**config.mk**
```make
export PLATFORM = asap7
export DESIGN_NAME = shape_sequencer
export DESIGN_NICKNAME = d
export VERILOG_FILES = /design/src/rtl/shape_sequencer.sv
export SDC_FILE = /design/constraint.sdc
export NUM_CORES = 1
export LEC_CHECK = 0
export BUFFER_PORTS_ARGS = -buffer_cell BUFx2_ASAP7_75t_R
export CORE_UTILIZATION = 54
export CORNER = BC
export DETAILED_ROUTE_END_ITERATION = 10
export PLACE_DENSITY = 0.77
export SLEW_MARGIN = 20
export SYNTH_ARGS = -nofsm -noshare
export SYNTH_HDL_FRONTEND = slang
export SYNTH_SLANG_ARGS = --single-unit
export TNS_END_PERCENT = 100
```
**constraint.sdc**
```tcl
# times in ps, capacitances in fF
create_clock -name sysclk -period 230 [get_ports sysclk]
set_input_delay 46 -clock sysclk [delete_from_list [all_inputs] [get_ports sysclk]]
set_output_delay 46 -clock sysclk [all_outputs]
set_load 5 [all_outputs]
```
**src/rtl/shape_sequencer.sv**
```systemverilog
// Shape select sequencer: manual step / timed auto-cycle over the shape set,
// with a blanking gap on every shape change.
module shape_sequencer #(
  parameter int NUM_SHAPES   = 4,
  parameter int DWELL_CYCLES = 50_000_000,
  parameter int BLANK_CYCLES = 1000,
  parameter int CNT_W        = 26
) (
  input  logic       sysclk,
  input  logic       reset,
  input  logic       Next_deb,
  input  logic       Pre_deb,
  input  logic       Auto_deb,
  output logic [3:0] Enable_SW,
  output logic [1:0] Shape_Idx,
  output logic       Auto_On,
  output logic       Blanking,
  output logic       Change_Stb
);

  localparam logic [1:0] LAST = 2'(NUM_SHAPES - 1);
  localparam logic [CNT_W-1:0] DWELL_TC =
    CNT_W'(DWELL_CYCLES - 1);
  localparam logic [CNT_W-1:0] BLANK_TC =
    CNT_W'(BLANK_CYCLES - 1);

  typedef enum logic [1:0] {
    S_MANUAL,
    S_AUTO,
    S_BLANK
  } state_t;

  state_t           state_q, state_d;
  logic [CNT_W-1:0] cnt_q, cnt_d;
  logic [1:0]       idx_d;
  logic             auto_d;
  logic             stb_d;

  logic [2:0] deb, prev_q, edg_q;
  logic       ev_next, ev_pre, ev_auto;

  assign deb     = {Auto_deb, Pre_deb, Next_deb};
  assign ev_next = edg_q[0] & ~edg_q[1];
  assign ev_pre  = edg_q[1] & ~edg_q[0];
  assign ev_auto = edg_q[2];

  function automatic logic [1:0] idx_inc(
    input logic [1:0] i
  );
    return (i == LAST) ? 2'd0 : i + 2'd1;
  endfunction

  function automatic logic [1:0] idx_dec(
    input logic [1:0] i
  );
    return (i == 2'd0) ? LAST : i - 2'd1;
  endfunction

  // Edges are registered, so they act one cycle after sampling.
  always_ff @(posedge sysclk or negedge reset) begin
    if (!reset) begin
      prev_q <= '0;
      edg_q  <= '0;
    end else begin
      prev_q <= deb;
      edg_q  <= deb & ~prev_q;
    end
  end

  always_ff @(posedge sysclk or negedge reset) begin
    if (!reset) begin
      state_q    <= S_MANUAL;
      cnt_q      <= '0;
      Shape_Idx  <= 2'd0;
      Auto_On    <= 1'b0;
      Change_Stb <= 1'b0;
    end else begin
      state_q    <= state_d;
      cnt_q      <= cnt_d;
      Shape_Idx  <= idx_d;
      Auto_On    <= auto_d;
      Change_Stb <= stb_d;
    end
  end

  always_comb begin
    state_d = state_q;
    cnt_d   = cnt_q;
    idx_d   = Shape_Idx;
    auto_d  = Auto_On;
    stb_d   = 1'b0;
    unique case (state_q)
      S_MANUAL, S_AUTO: begin
        if (ev_auto) begin
          auto_d  = ~Auto_On;
          state_d = Auto_On ? S_MANUAL : S_AUTO;
          cnt_d   = '0;
        end else if (ev_next) begin
          idx_d   = idx_inc(Shape_Idx);
          state_d = S_BLANK;
          cnt_d   = '0;
        end else if (ev_pre) begin
          idx_d   = idx_dec(Shape_Idx);
          state_d = S_BLANK;
          cnt_d   = '0;
        end else if (state_q == S_AUTO) begin
          if (cnt_q == DWELL_TC) begin
            idx_d   = idx_inc(Shape_Idx);
            state_d = S_BLANK;
            cnt_d   = '0;
          end else begin
            cnt_d = cnt_q + CNT_W'(1);
          end
        end else begin
          cnt_d = '0;
        end
      end
      S_BLANK: begin
        if (ev_auto) auto_d = ~Auto_On;
        if (cnt_q == BLANK_TC) begin
          cnt_d   = '0;
          stb_d   = 1'b1;
          state_d = auto_d ? S_AUTO : S_MANUAL;
        end else begin
          cnt_d = cnt_q + CNT_W'(1);
        end
      end
      default: begin
        state_d = S_MANUAL;
        cnt_d   = '0;
      end
    endcase
  end

  always_comb begin
    Blanking  = (state_q == S_BLANK);
    Enable_SW = 4'b0000;
    if (state_q != S_BLANK) Enable_SW = 4'b0001 << Shape_Idx;
  end

endmodule
```
Word level (Yosys, flattened, before mapping)
Index checks and enable logic that the tools add are counted.
Widths: inputs -> output; s select.
- word-level logic and storage cells: 64
- bits in writable memories: 0
- memories: 0
- memory bits (read-only): 0
- latch bits: 0
- input port bits: 5
- register bits: 38
- muxes and demuxes: 28
- $mul: 0
- add/sub/neg operators: 3
- divide/modulo/power cells: 0
- reductions and logical operators: 8
- magnitude comparators: 0
- bitwise logic cells: 8
- equal/unequal tests: 9
- shift-type cells: 1
- operators by type and width (cell ; number):
    $mux 26 ; 6
    $pmux 26 s2 ; 1
    $add 26x1->26 const B ; 1
    $eq 26x10->1 const B ; 1
    $eq 26x26->1 const B ; 1
    $mux 2 ; 12
    $ne 5x5->1 const B ; 2
    $mux 1 ; 6
    $reduce_bool 3->1 ; 2
    $eq 2x2->1 const B ; 2
    $logic_not 2->1 ; 2
    $mux 4 ; 1
    $not 1->1 ; 4
    $pmux 2 s2 ; 1
    $reduce_and 4->1 ; 1
    $shl 1x2->4 const A ; 1
    $and 3x3->3 ; 1
    $not 3->3 ; 1
    $reduce_and 3->1 ; 1
    $add 2x1->2 const B ; 1
    $and 1x1->1 ; 2
    $eq 2x1->1 const B ; 1
    $ne 2x1->1 const B ; 1
    $ne 2x2->1 const B ; 1
    4 further kinds ; 4

Longest topological paths before layout
Gate-level depths: netlist (run 1).
- depth after elaboration: 7
- gate-level depth with buffers: 7
- depth with buffers taken out: 5

Worst setup path before layout (run 1)
No wires, ideal clock.
- path type: register to register
- start: register cnt_q[1]
- end: register cnt_q[22]
- stages on the path, launching flop included: 7
- required time: 215.4 ps
- path slack: -4.2 ps
- arrival: 219.6 ps
- setup time: 14.6 ps
- path buffers: 1
- clock period less this slack: 234.2 ps
- cells stage by stage: DFFASRHQNx1 -> OR5x1 -> BUFx3 -> OR4x2 -> OR5x1 -> XOR2x2 -> AND2x2
- longest elaborated chain between the ends: 7
- elaborated cells on any way between the ends: 10
- those cells by class: 1 x add/sub; 2 x eq/ne; 7 x mux
- RTL lines (what ; RTL line ; RTL):
    start: declaration ; 34 ; logic [CNT_W-1:0] cnt_q, cnt_d;
    start signal: assignment ; 79 ; cnt_q <= cnt_d;
    $add 26x1->26 or $eq 26x26->1 (tied branches) ; 112, 125, 107 ;
    $mux 26 ; 107 ; if (cnt_q == DWELL_TC) begin
    $mux 26 ; 106 ; end else if (state_q == S_AUTO) begin
    $mux 26 ; 102 ; end else if (ev_pre) begin
    $mux 26 ; 98 ; end else if (ev_next) begin
    $mux 26 ; 94 ; if (ev_auto) begin
    $pmux 26 s2 * ; 92 ; unique case (state_q)
    named net cnt_d[22] ; 34 ;
Mark *: on every way through the listed nets, which the timed path passes. The rest lies on a longest branch.
A chain may end at the register's enable or synchronous reset.

Worst setup path after layout (run 1)
- start: register cnt_q[2]
- end: register cnt_q[22]
Same word-level chain as after synthesis.

==> impl_results.md, run 1 <==
- I/O Buffers: 13
- Die Width: 9.35 µm
- CP Capture Type: flip-flop
- Hold Path Class: in -> reg
- Data arrival, critical path: roughly 250 ps
- CTS-repair resized insts: 0
- Die Y-Extent: 9.35 µm
- Synthesis-to-layout area growth: 22.7%
- Clock-pin transition on the worst setup and hold timing paths: 28 ps
- Core area: approximately 50 µm²
- Post-Synthesis Cell Area: 29.1 µm²
- Final hold violations: 0
- Outcome: finished clean
- Mean post-synth cell area: 0.149 µm²
- Final worst slack: 3.29 ps
- Netlist cell types: 26
- Clk root buf: BUFx2
- Worst r2r path cells: 5
- Leakage power: between 15 and 20 nW
- Layout Utilization: 69.9%
- Post-Layout Cell Count: 326
- Initial DRT Pass Iterations: 2
- Fraction of layout cells with a size suffix above 1: between 30 and 40%
- Vias/cell: 6.36
- Routed wl M3: approximately 240 µm
- Grt ovf: 0
- Number of buffers created by CTS: 5
- H-tree Lvls: 2
- Yosys reg bits: 38
- Slew headroom: 61.9%
- Detailed Route WL: around 500 µm
- Post-synthesis adder-cell area fraction: 0%
- FILL cells: roughly 290
- Worst Path Max Fanout: 6
- ANT cells: 0
- Warnings, synthesis: 1
- Post-CTS setup buffer count: 0
- RR Startpoint: cnt_q[2]
- Post-DRT Antenna Nets: 0
- Initial core utilization: a little under three fifths
- Startpoint Class: flip-flop
- Setup_tns: 0 ps
- Min-Delay Startpoint: Pre_deb
- Slew at the pin closest to its max-slew limit: 122 ps
- Overall Global Routing Usage: under 10%
- WL/cell: around 1.5 µm
- Setup Skew: 3.95 ps
- Wire length on M2: 180 µm
- DIE AREA: 87.3 µm²
- Routed via count: around 2100
- CP required: 257 ps
- Worst-Skew Late Latency: 40 ps
- Crit Path Class: reg -> reg
- Clock Sinks: 38
- DRC viols: 0
- Finished layout cell area: 35.8 µm²
- RSZ-0062 raised after global routing: no
- Fin crit share: a little over nine tenths
- # placed instances: around 320
- Clock tree buffer depth: 2
- Vias in the first global route: 1896
- Largest family of logic cells by synthesized area: simple AND/OR/NAND/NOR gates
- Ys async rst share: 100%
- Post-Synthesis Cells: 195
- XOR/XNOR share of the synthesized area: around 5.5%
- Dpl hpwl: around 380 µm
- GP Congestion: between 0.5 and 0.6
- Final hold slack: 14.2 ps
- Sequential area share after synthesis: 49.4%
- Setup crit start: cnt_q[2]
- Largest net degree at the start of global routing: 39
- Setup WS pre-CTS: 10.2 ps
- Worst VDD drop: 3250 µV
- Simple-Gate Fraction of Synth Area: 33.7%
- I/O pin total: 14
- Worst hold path depth: 2
- CTS tree: built
- Min Tclk post-route: 227 ps
- Row cnt: 26
- Fmax achieved: 4410 MHz
- Setup violators final: 0
- First-pass GRT wire length: 823 µm
- PD cells: 17100 nW/µm²
- Max Cap Violations: 0
- Final Power: roughly 0.61 mW
- WL M4: 45 µm
- Post-DP Area: 34.9 µm²
- Nets: roughly 280
- Compound-Gate Fraction of Synth Area: 5.90%
- DR iter-0 viols: 27
- Synth Flop Type: DFFASRHQNx1
- Max Slew Vio Count: 0
[cell usage after synthesis, drive strengths merged, types with 5 or more instances]
master	instances	share of area [%]
AND3	22	6.6
AND4	9	3.2
OR2	6	1.8
DFFASRHQN	38	49
OR5	5	2.0
AND2	10	3.0
OR4	11	3.9
OR3	11	3.3
INV	18	2.7
BUF	9	2.7
NAND2	20	6.0
OAI21	7	2.8
XOR2	6	3.3
[critical path, cell delays in order, from the launching register on]
cell	delay (ps)
DFFASRHQNx1	47
OR5x1	41
OR4x2	42
OR5x1	42
XOR2x2	28
AND2x2	14
[where the power goes]
part	switching (mW)	total, mW	internal (mW)	leakage, nW
combinational	0.141	0.254	0.113	14.3
clock	0.0886	0.126	0.0377	0.397
sequential	0.0307	0.231	0.200	3.98
total	0.260	0.611	0.351	18.7
[registers in the layout (all words and copies together) (netlist names)]
| register | count |
|---|---|
| cnt_q | 26 |
| edg_q | 3 |
| prev_q | 3 |
| Shape_Idx | 2 |
| state_q | 2 |
| Auto_On | 1 |
| Change_Stb | 1 |
[placed cells by master, fill, tap and decap left out, types with 10 or more instances in the layout]
cell type / instances
AND2x2: 10
AND3x1: 22
BUFx2: 21
BUFx3: 25
DFFASRHQNx1: 38
INVx1: 18
NAND2x1: 20
OR3x1: 11
OR4x1: 10
TIEHIx1: 38
[repair_timing]
item / in CTS / in global routing
hold endpoints to repair: 0 / 3
hold buffers: 0 / 3
endpoints found under the setup margin: 0 / 0
[cell families after synthesis]
| group | after synthesis |
|---|---|
| xor gates and xnor gates | 10 |
| DFF | 38 |
| other | 1 |
| AOI/OAI and AO/OA | 15 |
| buffers and inverters | 27 |
| and+or+nand+nor | 104 |
[worst paths after layout]
kind                         endpoint  slack, ps
setup reg to reg            cnt_q[22]          3
hold reg to reg              edg_q[1]         40
max in group asynchronous  state_q[0]        179
hold / removal              prev_q[1]         14
setup / recovery            cnt_q[22]          3
min in group asynchronous   cnt_q[12]         22
[per-layer routing]
layer	global-route usage [%]	part of all wire (%)
M7	0	0
M6	0	0
M5	2.15	3.5
M4	2.39	9.2
M3	14.4	50
M2	16.4	37
[cell type report]
type | count | area, µm² | area share (%)
Tie cell | 38 | 1.66 | 4.65
Sequential cell | 38 | 14.4 | 40.3
Tap cell | 52 | 1.52 | 4.24
Inverter | 18 | 0.787 | 2.20
Timing Repair Buffer | 43 | 3.65 | 10.2
Clock buffer | 5 | 0.365 | 1.02
Clock inverter | 3 | 0.248 | 0.693
Multi-Input combinational cell | 129 | 13.1 | 36.7
No activity file was read; power rests on OpenSTA's default activity.
==> inputs of run 2 (changes only) <==
==> constraint.sdc (replaced) <==
# times in ps, capacitances in fF
create_clock -name sysclk -period 192 [get_ports sysclk]
set_input_delay 38.4 -clock sysclk [delete_from_list [all_inputs] [get_ports sysclk]]
set_output_delay 38.4 -clock sysclk [all_outputs]
set_load 5 [all_outputs]
==> run 2 against run 1 <==
- the flow now finishes with violations (negative setup slack)
- register-to-register slack got worse by 33 ps
- die area unchanged
- final cell count up 10%
- design area grew 10%
- flip-flop and latch count unchanged
- combinational power up 52%
- setup slack got worse by 33 ps
- wire length grew 13%
==> impl_results.md, run 2 (synthesized netlist as in run 1, its figures left out) <==
- Fraction of layout cells with a size suffix above 1: 38.6% (+8.0 points)
- Setup violators final: 34 (+34)
- Largest net degree at the start of global routing: 39 (unchanged)
- Setup crit start: cnt_q[2]
- Routing usage on M2: 17.9% (+1.5 points)
- Fin crit share: 116% (+17 points)
- Detailed Route WL: 553 µm (+13%)
- CP Capture Type: flip-flop
- Final worst slack: -30.1 ps (-33.3 ps)
- Die Y-Extent: 9.35 µm (unchanged)
- Final hold violations: 0 (unchanged)
- RR Startpoint: cnt_q[2]
- DRC viols: 0 (unchanged)
- Core area: 51.2 µm² (unchanged)
- Outcome: finished, violations left
- Max Slew Vio Count: 0 (unchanged)
- GP Congestion: 0.531 (-1.2%)
- Startpoint Class: flip-flop
- DR iter-0 viols: 37 (+37%)
- Most common cell after layout, fill and taps aside: BUFx3
- Post-DRT Antenna Nets: 0 (unchanged)
- Grt ovf: 0 (unchanged)
- Number of buffers created by CTS: 5 (unchanged)
- Final hold slack: 8.14 ps (-6.08 ps)
- Final Power: 0.824 mW (+35%)
- Global routing's busiest layer: M2
- Row cnt: 26 (unchanged)
- CP top delay family: simple AND/OR/NAND/NOR gates
- Clk root buf: BUFx2
- Routed wl M3: 293 µm (+21%)
- Worst Setup EP: cnt_q[25]
- Min Tclk post-route: 222 ps (-4.66 ps)
- Synthesis-to-layout area growth: 35.0%
- Crit path largest cell delay: 46 ps (about the same)
- Clock Sinks: 38 (unchanged)
- Vias/cell: 6.11 (-3.9%)
- M3 global-route usage: 16.4% (+2.0 points)
- DIE AREA: 87.3 µm² (unchanged)
- FF-to-FF End: cnt_q[25]
- I/O pin total: 14 (unchanged)
- Post-Layout Cell Count: 360 (+10%)
- Slew at the pin closest to its max-slew limit: 120 ps (-1.45 ps)
- Fmax achieved: 4500 MHz (+2.1%)
- Nets: 312 (+12%)
- Data arrival, critical path: 249 ps (-5 ps)
- M4 Resource Use GR: 2.02% (-0.38 points)
- CP required: 219 ps (-38 ps)
- Leakage power: 24.1 nW (+29%)
- Routed via count: 2199 (+6.1%)
- WP depth: 6 (+1)
- Worst hold path depth: 2 (unchanged)
- Worst-Skew Late Latency: 39 ps (about the same)
- Most frequent cells in the layout: BUFx3, DFFASRHQNx1, TIEHIx1
- Max Cap Violations: 0 (unchanged)
- CTS tree: built
- Vias in the first global route: 1962 (+3.5%)
- Finished layout cell area: 39.3 µm² (+10%)
- H-tree Lvls: 2 (unchanged)
- Dpl hpwl: 414 µm (+9.3%)
- Clock-pin transition on the worst setup and hold timing paths: 27 ps (about the same)
- Hold Path Class: in -> reg
- Buf+Inv Stages, Crit Path: 1 (+1)
- RSZ-0062 raised after global routing: yes
- Largest Register: cnt_q
- First-pass GRT wire length: 886 µm (+7.7%)
- PD cells: 21000 nW/µm² (+23%)
- Wire length on M2: 198 µm (+10%)
- Setup Skew: 3.22 ps (-0.733 ps)
- Initial DRT Pass Iterations: 4 (+2)
- # placed instances: 338 (+7.3%)
- Clock tree buffer depth: 2 (unchanged)
- Post-DP Area: 36.9 µm² (+5.8%)
- Initial core utilization: 57.0% (unchanged)
- Setup WS pre-CTS: -26.9 ps (-37.1 ps)
- I/O Buffers: 13 (unchanged)
- Max FFs per register: 26 (unchanged)
- Die Width: 9.35 µm (unchanged)
- WL/cell: 1.54 µm (+2.6%)
- Worst r2r path cells: 6 (+1)
- ANT cells: 0 (unchanged)
- Crit Path Class: reg -> reg
- Worst VDD drop: 4220 µV (+30%)
- Failing checks: negative setup slack
- Worst Path Max Fanout: 6 (unchanged)
- Slew headroom: 62.4% (+0.45 points)
- Top flop regs: cnt_q x26, edg_q x3, prev_q x3
- Overall Global Routing Usage: 7.93% (+0.69 points)
- Slowest cell on crit path: DFFASRHQNx1
- WL M4: 46 µm (+2.2%)
- R2R Setup Slk: -30 ps (-33 ps)
- Cell Chain, Critical Path: OR5x1, OR4x2, BUFx3, OR3x1, XOR2x2, AND2x2
## run 2: timing repair
item	CTS	global route
cloned	0	1
pin swaps	12	13
hold buffers	3	0
hold endpoints to repair	3	0
setup buffers	7	4
setup endpoints to repair	34	34
gates resized for setup	8	5
## run 2: how the worst min path moves through the flow
stage / from / to / slack [ps]
2_1_floorplan: reset / Auto_On / 21
3_3_place_gp: prev_q[0] / edg_q[0] / 38
3_5_place_dp: prev_q[1] / edg_q[1] / 39
4_1_cts: Next_deb / prev_q[0] / 8
5_1_grt: Next_deb / prev_q[0] / 6
6_report: Next_deb / prev_q[0] / 8
## run 2: layout make-up
cell class / count / area, µm²
clock buffer: 6 / 0.539
clock inverter: 2 / 0.146
fill: 283 / 11.8
inverter: 18 / 0.787
multi-input combinational: 129 / 13.4
sequential: 38 / 14.4
tap: 52 / 1.52
tie: 38 / 1.66
timing repair buffer: 77 / 6.91
## run 2: metrics by stage
step	setup TNS, ps	utilization (%)
2_1_floorplan	-603	-
3_5_place_dp	-426	72.2
5_1_grt	-716	76.9
3_3_place_gp	-383	72.2
6_report	-596	76.9
4_1_cts	-531	75.8
## run 2: power breakdown
part | switching (mW) | total (mW) | internal, mW
combinational | 0.192 | 0.386 | 0.194
sequential | 0.0302 | 0.270 | 0.240
clock | 0.103 | 0.168 | 0.0645
## run 2: worst register-to-register path, delay by kind of cell, from the launching register on
family | cells | stage delay [ps]
DFF | 1 | 46
and+or+nand+nor | 4 | 118
xor gates and xnor gates | 1 | 24
buffers and inverters | 1 | 22
## run 2: metal layers
layer  vias up  part of all wire, %
M7           -                    0
M3         116                   53
M2        1199                   36
M1         865                    -
M5           0                  2.7
M4          19                  8.3
M6           0                    0
